**src/rtl/alu_issue_if.sv**
```systemverilog
// alu_issue_if: instruction handshake, ALU drive/return and writeback report
// bundle for the alu_issue stage. The stage uses the slave modport; the
// instruction source plus the ALU sit on the master side.
interface alu_issue_if #(
  parameter int unsigned DATA_W = 16
);
  logic              in_valid;
  logic              in_ready;
  logic [15:0]       in_instr;
  logic [DATA_W-1:0] alu_a;
  logic [DATA_W-1:0] alu_b;
  logic [DATA_W-1:0] alu_imm_val;
  logic              alu_imm;
  logic [3:0]        alu_func;
  logic [DATA_W-1:0] alu_out;
  logic              res_valid;
  logic [2:0]        res_rd;
  logic [DATA_W-1:0] res_data;
  logic              illegal;

  modport master (
    output in_valid, in_instr, alu_out,
    input  in_ready, alu_a, alu_b, alu_imm_val, alu_imm, alu_func,
    input  res_valid, res_rd, res_data, illegal
  );

  modport slave (
    input  in_valid, in_instr, alu_out,
    output in_ready, alu_a, alu_b, alu_imm_val, alu_imm, alu_func,
    output res_valid, res_rd, res_data, illegal
  );
endinterface

```
**src/rtl/alu_issue.sv**
```systemverilog
// alu_issue: decode/issue slot and writeback around the 16-bit microcpu ALU.
// Holds an 8x16 register file (r0 hardwired to zero). Dependent back-to-back
// instructions are resolved by forwarding alu_out when ALU_FWD_EN is defined,
// otherwise by a one-cycle stall on in_ready.
module alu_issue #(
  parameter int unsigned DATA_W = 16,
  parameter int unsigned IMM_W  = 6
) (
  input logic        clk,
  input logic        rst_n,
  alu_issue_if.slave bus
);
  localparam int unsigned NREG     = 8;
  localparam int unsigned RIDX_W   = 3;
  localparam int unsigned FUNC_W   = 4;
  localparam logic [FUNC_W-1:0] FUNC_MAX = FUNC_W'(5);

  // Issue slot and writeback state
  logic              slot_vld_q, slot_vld_d;
  logic [DATA_W-1:0] a_q, a_d;
  logic [DATA_W-1:0] b_q, b_d;
  logic [DATA_W-1:0] immv_q, immv_d;
  logic              imm_q, imm_d;
  logic [FUNC_W-1:0] func_q, func_d;
  logic [RIDX_W-1:0] rd_q, rd_d;
  logic [DATA_W-1:0] rf_q [NREG];
  logic              res_valid_q;
  logic [RIDX_W-1:0] res_rd_q;
  logic [DATA_W-1:0] res_data_q;
  logic              illegal_q;

  // Decode of the incoming word
  logic              is_imm_c;
  logic [RIDX_W-1:0] op_c, rd_c, ra_c, rb_c;
  logic [DATA_W-1:0] imm_ext_c;
  logic [DATA_W-1:0] rf_a_c, rf_b_c, opa_c, opb_c;
  logic              wb_c, dep_a_c, dep_b_c, accept_c;

  assign is_imm_c  = bus.in_instr[15];
  assign op_c      = bus.in_instr[14:12];
  assign rd_c      = bus.in_instr[11:9];
  assign ra_c      = bus.in_instr[8:6];
  assign rb_c      = is_imm_c ? bus.in_instr[8:6] : bus.in_instr[5:3];
  assign imm_ext_c = {{(DATA_W-IMM_W){bus.in_instr[IMM_W-1]}}, bus.in_instr[IMM_W-1:0]};

  // Slot instruction retires (writes back) at the next edge
  assign wb_c = slot_vld_q && (func_q <= FUNC_MAX);

  // Incoming sources that depend on the retiring destination
  assign dep_a_c = wb_c && (rd_q != '0) && !is_imm_c && (ra_c == rd_q);
  assign dep_b_c = wb_c && (rd_q != '0) && (rb_c == rd_q);

  assign rf_a_c = (ra_c == '0) ? '0 : rf_q[ra_c];
  assign rf_b_c = (rb_c == '0) ? '0 : rf_q[rb_c];

`ifdef ALU_FWD_EN
  // Dependent operands take the live ALU result; never stall
  assign bus.in_ready = 1'b1;
  assign opa_c        = dep_a_c ? bus.alu_out : rf_a_c;
  assign opb_c        = dep_b_c ? bus.alu_out : rf_b_c;
`else
  // Hold a dependent instruction one cycle until the writeback has landed
  assign bus.in_ready = !(bus.in_valid && (dep_a_c || dep_b_c));
  assign opa_c        = rf_a_c;
  assign opb_c        = rf_b_c;
`endif

  assign accept_c = bus.in_valid && bus.in_ready;

  // Next slot contents: latch on accept, otherwise empty
  always_comb begin
    slot_vld_d = 1'b0;
    a_d        = '0;
    b_d        = '0;
    immv_d     = '0;
    imm_d      = 1'b0;
    func_d     = '0;
    rd_d       = '0;
    if (accept_c) begin
      slot_vld_d = 1'b1;
      a_d        = is_imm_c ? '0 : opa_c;
      b_d        = opb_c;
      immv_d     = is_imm_c ? imm_ext_c : '0;
      imm_d      = is_imm_c;
      func_d     = {1'b0, op_c};
      rd_d       = rd_c;
    end
  end

  // Issue slot register
  always_ff @(posedge clk or negedge rst_n) begin
    if (!rst_n) begin
      slot_vld_q <= 1'b0;
      a_q        <= '0;
      b_q        <= '0;
      immv_q     <= '0;
      imm_q      <= 1'b0;
      func_q     <= '0;
      rd_q       <= '0;
    end else begin
      slot_vld_q <= slot_vld_d;
      a_q        <= a_d;
      b_q        <= b_d;
      immv_q     <= immv_d;
      imm_q      <= imm_d;
      func_q     <= func_d;
      rd_q       <= rd_d;
    end
  end

  // Writeback into the register file, result report and sticky illegal flag
  always_ff @(posedge clk or negedge rst_n) begin
    if (!rst_n) begin
      for (int i = 0; i < int'(NREG); i++) rf_q[i] <= '0;
      res_valid_q <= 1'b0;
      res_rd_q    <= '0;
      res_data_q  <= '0;
      illegal_q   <= 1'b0;
    end else begin
      res_valid_q <= wb_c;
      if (wb_c) begin
        res_rd_q   <= rd_q;
        res_data_q <= bus.alu_out;
        if (rd_q != '0) rf_q[rd_q] <= bus.alu_out;
      end
      if (slot_vld_q && !wb_c) illegal_q <= 1'b1;
    end
  end

  assign bus.alu_a       = a_q;
  assign bus.alu_b       = b_q;
  assign bus.alu_imm_val = immv_q;
  assign bus.alu_imm     = imm_q;
  assign bus.alu_func    = func_q;
  assign bus.res_valid   = res_valid_q;
  assign bus.res_rd      = res_rd_q;
  assign bus.res_data    = res_data_q;
  assign bus.illegal     = illegal_q;
endmodule

```
**src/flat_wrapper.sv**
```systemverilog
// flat-port wrapper written by rule: the top's interface ports become plain ports
module alu_issue_flat 
#(
  parameter int unsigned DATA_W = 16,
  parameter int unsigned IMM_W  = 6
)
  (clk, rst_n, bus_in_valid, bus_in_instr, bus_alu_out, bus_in_ready, bus_alu_a, bus_alu_b, bus_alu_imm_val, bus_alu_imm, bus_alu_func, bus_res_valid, bus_res_rd, bus_res_data, bus_illegal);
  alu_issue_if #(.DATA_W(DATA_W)) bus_i ();
  input logic clk;
  input logic rst_n;
  input wire logic [$bits(bus_i.in_valid)-1:0] bus_in_valid;
  input wire logic [$bits(bus_i.in_instr)-1:0] bus_in_instr;
  input wire logic [$bits(bus_i.alu_out)-1:0] bus_alu_out;
  output wire logic [$bits(bus_i.in_ready)-1:0] bus_in_ready;
  output wire logic [$bits(bus_i.alu_a)-1:0] bus_alu_a;
  output wire logic [$bits(bus_i.alu_b)-1:0] bus_alu_b;
  output wire logic [$bits(bus_i.alu_imm_val)-1:0] bus_alu_imm_val;
  output wire logic [$bits(bus_i.alu_imm)-1:0] bus_alu_imm;
  output wire logic [$bits(bus_i.alu_func)-1:0] bus_alu_func;
  output wire logic [$bits(bus_i.res_valid)-1:0] bus_res_valid;
  output wire logic [$bits(bus_i.res_rd)-1:0] bus_res_rd;
  output wire logic [$bits(bus_i.res_data)-1:0] bus_res_data;
  output wire logic [$bits(bus_i.illegal)-1:0] bus_illegal;
  assign bus_i.in_valid = bus_in_valid;
  assign bus_i.in_instr = bus_in_instr;
  assign bus_i.alu_out = bus_alu_out;
  assign bus_in_ready = bus_i.in_ready;
  assign bus_alu_a = bus_i.alu_a;
  assign bus_alu_b = bus_i.alu_b;
  assign bus_alu_imm_val = bus_i.alu_imm_val;
  assign bus_alu_imm = bus_i.alu_imm;
  assign bus_alu_func = bus_i.alu_func;
  assign bus_res_valid = bus_i.res_valid;
  assign bus_res_rd = bus_i.res_rd;
  assign bus_res_data = bus_i.res_data;
  assign bus_illegal = bus_i.illegal;
  alu_issue #(.DATA_W(DATA_W), .IMM_W(IMM_W)) u_core (.clk(clk), .rst_n(rst_n), .bus(bus_i));
endmodule
```
**config.mk**
```make
export PLATFORM = ihp-sg13g2
export DESIGN_NAME = alu_issue_flat
export DESIGN_NICKNAME = d
export VERILOG_FILES = /design/src/rtl/alu_issue_if.sv /design/src/rtl/alu_issue.sv /design/src/flat_wrapper.sv
export SDC_FILE = /design/constraint.sdc
export NUM_CORES = 1
export LEC_CHECK = 0
export BUFFER_PORTS_ARGS = -buffer_cell sg13g2_buf_2
export CORE_AREA = 25 25 203 206
export CTS_CLUSTER_DIAMETER = 30
export DETAILED_ROUTE_END_ITERATION = 7
export DIE_AREA = 0 0 228 231
export GPL_ROUTABILITY_DRIVEN = 0
export MAX_ROUTING_LAYER = Metal4
export PLACE_DENSITY = 0.72
export SLEW_MARGIN = 5
export SYNTH_ARGS = -nofsm -noshare
export SYNTH_HDL_FRONTEND = slang
export SYNTH_SLANG_ARGS = --single-unit
export TNS_END_PERCENT = 100
```
**constraint.sdc**
```tcl
create_clock -name clk -period 1.6 [get_ports clk]
set_input_delay 0.24 -clock clk [delete_from_list [all_inputs] [get_ports clk]]
set_output_delay 0.24 -clock clk [all_outputs]
set_load 0.03 [all_outputs]
```
==> results.cfg, run 1 <==
[run_status]
status = finished with violations
failed_checks = fanout limit

[timing]
fmax_mhz = 668
setup_viol = 0
drv_slew = 0
final.min_clock_period_ns = 1.50
fin_worst_skew_ns = 0.0268
slew_headroom_pct = 81.8
final-hold-violation-count = 0
drv_fanout = 1
worst_pin_slew_ns = 0.458
grt_setup_unrepaired = false
setup-tns-final_ns = 0
finalCritPeriodShare_pct = 93.6

[pwr]
vdd_drop_max_v = 0.0122
total_power_uw = 13900
leakagePower_uw = 0.965
power_density_nw_per_um2 = 754

[yosys]
yosysTopAreaCellShare_pct = 56.0
yosysWarnings = 1
synth_seq_cells = 179
yosysUniqueCellTypes = 32
syn_nets = 714
synthTopCellsByArea = dfrbpq_1 56%, mux2_1 17%, a221oi_1 4.0%
yosysTopAreaCell = dfrbpq_1
yosysMostFrequentCell = dfrbpq_1
avgSynthCellArea_um2 = 23.1
ys_seq_area_share_pct = 56.0
synthCells = 679
synthFlopType = dfrbpq_1
synthTopCellsByCount = 179 x dfrbpq_1, 147 x mux2_1, 43 x a221oi_1
syn_area_um2 = 15700

[drt]
num_vias = 6344
drtPass1Iterations = 5
wl_metal4_mm = 1.48
viasPerCell = 7.18
drt_iter0_drc = 441
drc_errors = 0
wl_metal2_mm = 19.1
route.metal3.wl_mm = 14.3
wl_mm = 34.9
avgRoutedWirePerCell_um = 39.6
drtAntennaViolNets = 0

[clocking]
clk_pin_slew_worst_paths_ns = 0.03
numCtsBuffers = 49
cts_buffer_depth = 3
cts_tree = done
cts_root_buf = buf_8
cts.htree.levels = 5
insertion_delay_ns = 0.39
clock_sinks = 179

[placed_design]
dp_hpwl_mm = 25.9
port_buffers = 108
placed_area_um2 = 16700

[cells_and_area]
design_area_um2 = 18400
fillers = 1540
antenna_cells = 0
drive_above_1_share_pct = 23.3
seq_area_um2 = 8770
area_growth_syn_to_layout_pct = 17.7
multi_input_area_um2 = 5890
nets = 907

[die]
initial_utilization_pct = 49.8
io_pins = 110
taps = 0
rows = 47
die_y_um = 231
coreArea_um2 = 31500
die_area_um2 = 52700
die_w_um = 228

[critical_path]
crit_fanout = 7
cp.arrival_ns = 1.26
critPathCaptureType = primary output
worstSetupPathType = register to primary output
cp-start-kind = register
required_ns = 1.36

[global_routing]
grt_usage_pct = 12.1
grt_max_degree = 17
antenna_found_initial = 0
grt_pass1_wl_mm = 52.3
grt_overflow_total = 0
grt_pass1_vias = 6672

[worst_hold_path]
hp-class = primary input to register

[run]
drv_cap = 0
==> metrics by stage <==
step / std cells / setup WS [ns] / util, % / hold slack, ns
final: 883 / 0.102 / 58.6 / 0.0227
after global routing: 883 / 0.00390 / 58.6 / 0.0137
after CTS: 881 / 0.0468 / 58.4 / 0.000129
after detailed placement: 813 / 0.00646 / 53.1 / 0.283
after global placement: 813 / 0.108 / 53.1 / 0.277
after floorplan: 679 / 0.361 / - / 0.302
==> per-layer routing <==
layer | vias to the layer above | track usage [%] | part of all wire (%)
Metal1 | 3003 | - | -
Metal2 | 3077 | 23.0 | 55
Metal3 | 264 | 13.0 | 41
Metal4 | 0 | 0.205 | 4.2
Metal5 | - | - | 0
==> critical path: stages (launching register included) <==
cell and delay, ns:
dfrbpq_1 0.27, xor2_1 0.13, nor4_2 0.18, nand2b_1 0.11, nand3_1 0.08, buf_2 0.13
==> area by class of cell <==
type	instances	share of cell area, %
Clock inverter	13	0.384
Timing Repair Buffer	228	11.3
Inverter	20	0.601
Tie cell	1	0.0394
Multi-Input combinational cell	393	32.0
Sequential cell	179	47.6
Clock buffer	49	8.16
==> worst paths after layout <==
kind	slack [ns]	end	from	cells past startpoint
setup / recovery	0.10	bus_in_ready	u_core.rd_q[0]	5
hold / removal	0.02	u_core.bus.alu_func[0]	bus_in_instr[12]	2
max in group asynchronous	0.93	u_core.rf_q[56]	rst_n	3
hold reg to reg	0.29	u_core.bus.illegal	u_core.bus.illegal	1
min in group asynchronous	0.29	u_core.rf_q[87]	rst_n	2
setup reg to reg	0.11	u_core.bus.alu_a[3]	u_core.rd_q[1]	7
==> sequential cells by signal, summed over array words and instances (netlist names) <==
name,cells
u_core.bus.alu_b,16
u_core.bus.illegal,1
u_core.bus.alu_imm,1
u_core.bus.alu_a,16
u_core.rd_q,3
u_core.bus.alu_func,3
u_core.slot_vld_q,1
u_core.bus.res_valid,1
u_core.bus.res_data,16
u_core.bus.alu_imm_val,6
u_core.rf_q,112
u_core.bus.res_rd,3
==> placed cells by master (no fill, tap or decap), types with 8 or more instances in the layout <==
master / instances
dfrbpq_1: 179
mux2_1: 147
buf_2: 133
buf_1: 77
a221oi_1: 43
buf_8: 37
a21oi_1: 34
inv_1: 32
and2_1: 27
a21o_1: 22
nor2b_1: 19
and3_1: 17
mux4_1: 16
buf_16: 16
nor3_2: 10
nor3_1: 9
nand2_1: 8
dlygate4sd3_1: 8
==> timing repair <==
| item | 4_1_cts | 5_1_grt |
|---|---|---|
| gates resized for setup | 0 | 1 |
| hold endpoints to repair | 6 | 2 |
| setup buffers | 0 | 0 |
| endpoints found under the setup margin | 0 | 1 |
| hold buffers | 6 | 2 |
==> kinds of logic after synthesis <==
family,share of synthesized area [%]
muxes,21.1
buffers and inverters,6.40
DFF,56.0
other,0.0464
and+or+nand+nor,7.46
AOI/OAI and AO/OA,8.48
xor gates and xnor gates,0.556
==> where the power goes <==
group | switching [uW] | internal (uW)
clock | 1470 | 2990
combinational | 784 | 896
sequential | 501 | 7250
Power figures use the tool's default switching activity.
==> run 2, diff against run 1 <==
--- a/config.mk
+++ b/config.mk
@@ -13,6 +13,7 @@
 export GPL_ROUTABILITY_DRIVEN = 0
 export MAX_ROUTING_LAYER = Metal4
 export PLACE_DENSITY = 0.72
+export REMOVE_ABC_BUFFERS = 1
 export SLEW_MARGIN = 5
 export SYNTH_ARGS = -nofsm -noshare
 export SYNTH_HDL_FRONTEND = slang
==> run 2 against run 1 <==
The flow still finishes with violations (fanout limit). Largest cell class unchanged. Worst setup slack worse by 0.017 ns. Fmax fell by 1.1%. Global-route usage about the same. Via count rose by 0.66%. Highest routed layer unchanged. Critical path depth is the same. First-iteration DRC count rose by 0.68%. Combinational power about the same.
==> results.cfg, run 2 (synthesis gave the netlist of run 1 again) <==
[timing]
worst_pin_slew_ns = 0.369
grt_setup_unrepaired = false
setup_viol = 0
drv_fanout = 1
slew_headroom_pct = 85.3
fin_worst_skew_ns = 0.00467
fmax_mhz = 660
setup_ws_ns = 0.0855
setup-tns-final_ns = 0
drv_slew = 0
final.min_clock_period_ns = 1.51
finalCritPeriodShare_pct = 94.7
final-hold-violation-count = 0

[cells_and_area]
drive_above_1_share_pct = 23.4
finalNonFillerCells = 905
final_common_cell = dfrbpq_1
area_growth_syn_to_layout_pct = 18.9
largest_register = u_core.rf_q
nets = 929
antenna_cells = 0
final_cell_mix = 176 x dfrbpq_1, 147 x mux2_1, 132 x buf_2
largest_register_ffs = 112

[global_routing]
grt_pass1_wl_mm = 52.2
grt_max_degree = 17
grt_overflow_total = 0
grt_pass1_vias = 6772
antenna_found_initial = 0
grt_usage_pct = 12.1

[critical_path]
cp-start-kind = register
r2r_start = u_core.bus.alu_func[1]
critPathCaptureType = primary output
reg2reg_depth = 6
crit_fanout = 7
reg2reg_to = u_core.bus.alu_a[3]
required_ns = 1.36
cp.arrival_ns = 1.27
reg2reg_setup_slack_ns = 0.14
worstSetupPathType = register to primary output

[die]
die_area_um2 = 52700
io_pins = 110
taps = 0
die_w_um = 228
rows = 47
coreArea_um2 = 31500
initial_utilization_pct = 49.8
die_y_um = 231

[drt]
wl_metal2_mm = 17.7
num_vias = 6386
viasPerCell = 7.06
avgRoutedWirePerCell_um = 38.6
drt_iter0_drc = 444
drc_errors = 0
wl_metal4_mm = 1.72
wl_mm = 35.0
drtAntennaViolNets = 0
drtPass1Iterations = 4
route.metal3.wl_mm = 15.5

[pwr]
switching_power_uw = 2700
power_frac_seq_pct = 55.9
switching_share_pct = 19.5
p_comb_share_pct = 12.2
vdd_drop_max_v = 0.0104
internal_power_uw = 11200
leakagePower_uw = 0.948
power_density_nw_per_um2 = 744
clkPwrFrac_pct = 31.8

[clocking]
cts_tree = done
insertion_delay_ns = 0.37
numCtsBuffers = 49
cts.htree.levels = 5
cts_buffer_depth = 3
cts_root_buf = buf_8
clk_pin_slew_worst_paths_ns = 0.03
clock_sinks = 179

[run]
drv_cap = 0

[placed_design]
pre_cts_ws_ns = 0.0839
dp_hpwl_mm = 26.7
port_buffers = 108
dp_cells = 834

[worst_hold_path]
holdPathEnd = u_core.bus.alu_func[0]
hold_depth = 2
min_from = bus_in_instr[12]
hp-class = primary input to register

[run_status]
status = finished with violations
failed_checks = fanout limit
## run 2: repair_timing
action,CTS,global route
hold buffers,7,1
endpoints found under the setup margin,1,1
endpoints found under the hold margin,7,1
setup buffers,0,1
pin swaps,0,2
resized for setup,1,3
## run 2: metrics by stage
| stage | total power, uW | util [%] | hold WS [ns] | instance area (um^2) |
|---|---|---|---|---|
| after floorplan | 8680 | - | 0.302 | 14800 |
| after global placement | 9360 | 53.7 | 0.277 | 16900 |
| after detailed placement | 9450 | 53.7 | 0.278 | 16900 |
| after CTS | 13900 | 59.1 | 0.00224 | 18600 |
| after global routing | 14300 | 59.2 | 0.00418 | 18600 |
| final | 13900 | 59.2 | 0.0288 | 18600 |
## run 2: power by group through the flow
stage	clock network, uW	registers [uW]	logic, uW
2_1_floorplan	0	7740	939
3_3_place_gp	0	7740	1620
3_5_place_dp	0	7790	1670
4_1_cts	4440	7740	1690
5_1_grt	4640	7830	1820
6_report	4410	7750	1690
## run 2: critical path: stages, from the launching register on
cell,delay (ns)
dfrbpq_2,0.21
xor2_1,0.13
nor4_2,0.18
nand2b_1,0.12
nand3_1,0.11
buf_2,0.15
## run 2: per-layer routing
metal	global-route usage, %	share of wire [%]	vias up
Metal5	-	0	-
Metal4	0.524	4.9	0
Metal3	13.9	44	263
Metal2	21.4	51	3065
Metal1	-	-	3058
## run 2: final cells by class
| cell class | count | area (um^2) |
|---|---|---|
| tie cells | 1 | 7.26 |
| repair buffers | 250 | 2260 |
| inverters | 20 | 111 |
| fillers | 1551 | 12800 |
| clock buffers | 49 | 1500 |
| clock inverters | 13 | 70.8 |
| flip-flops and latches | 179 | 8770 |
| multi-input cells | 393 | 5890 |
## run 2: worst max-delay path by stage
stage,from,to,cells past startpoint
floorplan,u_core.bus.alu_func[2],u_core.rf_q[64],4
global placement,bus_in_instr[15],u_core.bus.alu_b[4],10
detailed placement,bus_in_instr[15],u_core.bus.alu_b[4],10
CTS,u_core.rd_q[0],bus_in_ready,5
global route,u_core.rd_q[1],bus_in_ready,5
finish,u_core.rd_q[1],bus_in_ready,5
==> run 3, diff against run 2 <==
--- a/config.mk
+++ b/config.mk
@@ -6,16 +6,18 @@
 export NUM_CORES = 1
 export LEC_CHECK = 0
 export BUFFER_PORTS_ARGS = -buffer_cell sg13g2_buf_2
-export CORE_AREA = 25 25 203 206
+export CELL_PAD_IN_SITES_DETAIL_PLACEMENT = 1
+export CELL_PAD_IN_SITES_GLOBAL_PLACEMENT = 2
+export CORE_AREA = 25 25 220 223
 export CTS_CLUSTER_DIAMETER = 30
 export DETAILED_ROUTE_END_ITERATION = 7
-export DIE_AREA = 0 0 228 231
+export DIE_AREA = 0 0 245 248
 export GPL_ROUTABILITY_DRIVEN = 0
 export MAX_ROUTING_LAYER = Metal4
-export PLACE_DENSITY = 0.72
+export PLACE_DENSITY_LB_ADDON = 0.1
 export REMOVE_ABC_BUFFERS = 1
 export SLEW_MARGIN = 5
 export SYNTH_ARGS = -nofsm -noshare
 export SYNTH_HDL_FRONTEND = slang
 export SYNTH_SLANG_ARGS = --single-unit
-export TNS_END_PERCENT = 100
+export TNS_END_PERCENT = 10
==> run 3 against run 2 <==
The flow still finishes with violations (fanout limit). Total power rose by 0.63%. Sequential power barely moved. Critical path depth rose by 1. Utilization fell by 9.6 points. Non-clock buffer count fell by 9. Clock power rose by 2%. Register-to-register slack improved by 0.04 ns. Critical path type unchanged. Largest cell class unchanged.
==> results.cfg, run 3 (synthesis gave the netlist of run 1 again) <==
[cells_and_area]
fillers = 2263
multi_input_area_um2 = 5890
final_cell_mix = 179 x dfrbpq_1, 147 x mux2_1, 131 x buf_2
antenna_cells = 0
final_common_cell = dfrbpq_1
seq_area_um2 = 8770
largest_register = u_core.rf_q
drive_above_1_share_pct = 23.2
design_area_um2 = 18600
nets = 920
largest_register_ffs = 112
area_growth_syn_to_layout_pct = 18.8

[critical_path]
worstSetupPathType = register to primary output
cp-startpoint = u_core.rd_q[2]
crit_fanout = 7
cp_top_family = buffers and inverters
r2r_start = u_core.bus.alu_func[2]
path_cells = buf_2 -> xnor2_1 -> nand3_1 -> nand2b_1 -> nand3_1 -> buf_2
required_ns = 1.36
cpMaxStageDelayCell = dfrbpq_1
cp-start-kind = register
critPathBufInv = 2
cp.arrival_ns = 1.28
critPathCaptureType = primary output
reg2reg_setup_slack_ns = 0.18
slowest_delay_ns = 0.22

[timing]
drv_fanout = 1
worst_pin_slew_ns = 0.424
finalCritPeriodShare_pct = 95.0
final-hold-violation-count = 0
setup_viol = 0
grt_setup_unrepaired = true
setup-tns-final_ns = 0
slew_headroom_pct = 83.1
final.min_clock_period_ns = 1.52
drv_slew = 0
fmax_mhz = 658
fin_worst_skew_ns = 0.00533

[clocking]
clock_sinks = 179
insertion_delay_ns = 0.38
clk_pin_slew_worst_paths_ns = 0.03
numCtsBuffers = 49
cts_buffer_depth = 3
cts.htree.levels = 5
cts_root_buf = buf_8
cts_tree = done

[placed_design]
dp_hpwl_mm = 28.8
placed_area_um2 = 16800
port_buffers = 108

[die]
initial_utilization_pct = 41.8
die_y_um = 248
die_area_um2 = 60800
taps = 0
io_pins = 110
rows = 51
die_w_um = 245
coreArea_um2 = 37500

[global_routing]
grt_max_degree = 17
grt_overflow_total = 0
grt_pass1_wl_mm = 56.9
antenna_found_initial = 0
grt_pass1_vias = 6909
grt_usage_pct = 11.6

[worst_hold_path]
hp-class = primary input to register
min_from = bus_in_instr[3]

[run]
drv_cap = 0

[drt]
wl_mm = 38.5
num_vias = 6195
avgRoutedWirePerCell_um = 43.0
drtAntennaViolNets = 0
drtPass1Iterations = 4
drc_errors = 0
drt_iter0_drc = 365
viasPerCell = 6.91

[pwr]
power_density_nw_per_um2 = 750
vdd_drop_max_v = 0.00974
leakagePower_uw = 1.26

[run_status]
failed_checks = fanout limit
status = finished with violations
[run 3: where the power goes]
part / internal [uW] / total, uW / switching, uW
clock network: 2990 / 4480 / 1480
logic: 913 / 1700 / 785
registers: 7250 / 7770 / 518
[run 3: through the flow]
stage	std cells	hold slack, ns	power (uW)	utilization (%)	worst slack (ns)
after detailed placement	823	0.286	9500	45.0	-0.00913
after global placement	823	0.278	9450	45.0	0.0837
final	896	0.0372	13900	49.6	0.0806
after floorplan	593	0.302	8680	-	-0.967
after CTS	893	0.00330	14000	49.5	0.00489
after global routing	896	0.00707	14400	49.6	-0.0267
[run 3: cell type report]
type	instances	area share (%)
inverters	20	0.595
clock buffers	49	8.09
clock inverters	13	0.380
flip-flops and latches	179	47.1
repair buffers	241	12.1
tie cells	1	0.0390
multi-input cells	393	31.6
[run 3: worst register-to-register path: cells and delay by family (launching register included)]
| family | cells | stage delay [ns] |
|---|---|---|
| buffers and inverters | 2 | 0.36 |
| multiplexers | 1 | 0.17 |
| flip-flops | 1 | 0.17 |
| AND/OR/NAND/NOR | 3 | 0.60 |
[run 3: final timing paths]
kind | endpoint | depth (start not counted)
worst min register to register | u_core.bus.res_rd[1] | 2
worst max register to register | u_core.rf_q[1] | 6
worst min-delay path | u_core.bus.alu_imm_val[3] | 2
worst max-delay path | bus_in_ready | 6
min in group asynchronous | u_core.rf_q[34] | 1
max in group asynchronous | u_core.rf_q[95] | 3
[run 3: routing by layer]
metal,share of wire (%),track usage [%],vias up,wire (um)
Metal5,0,-,-,0
Metal2,53,20.3,3052,20300
Metal4,2.3,0.269,0,879
Metal1,-,-,3040,-
Metal3,45,13.5,103,17300
[run 3: timing repair]
| action | CTS | global route |
|---|---|---|
| setup buffers | 0 | 2 |
| endpoints found under the hold margin | 8 | 1 |
| hold buffers | 8 | 1 |
| pin swaps | 0 | 1 |
| resized for setup | 1 | 2 |
| endpoints found under the setup margin | 7 | 39 |
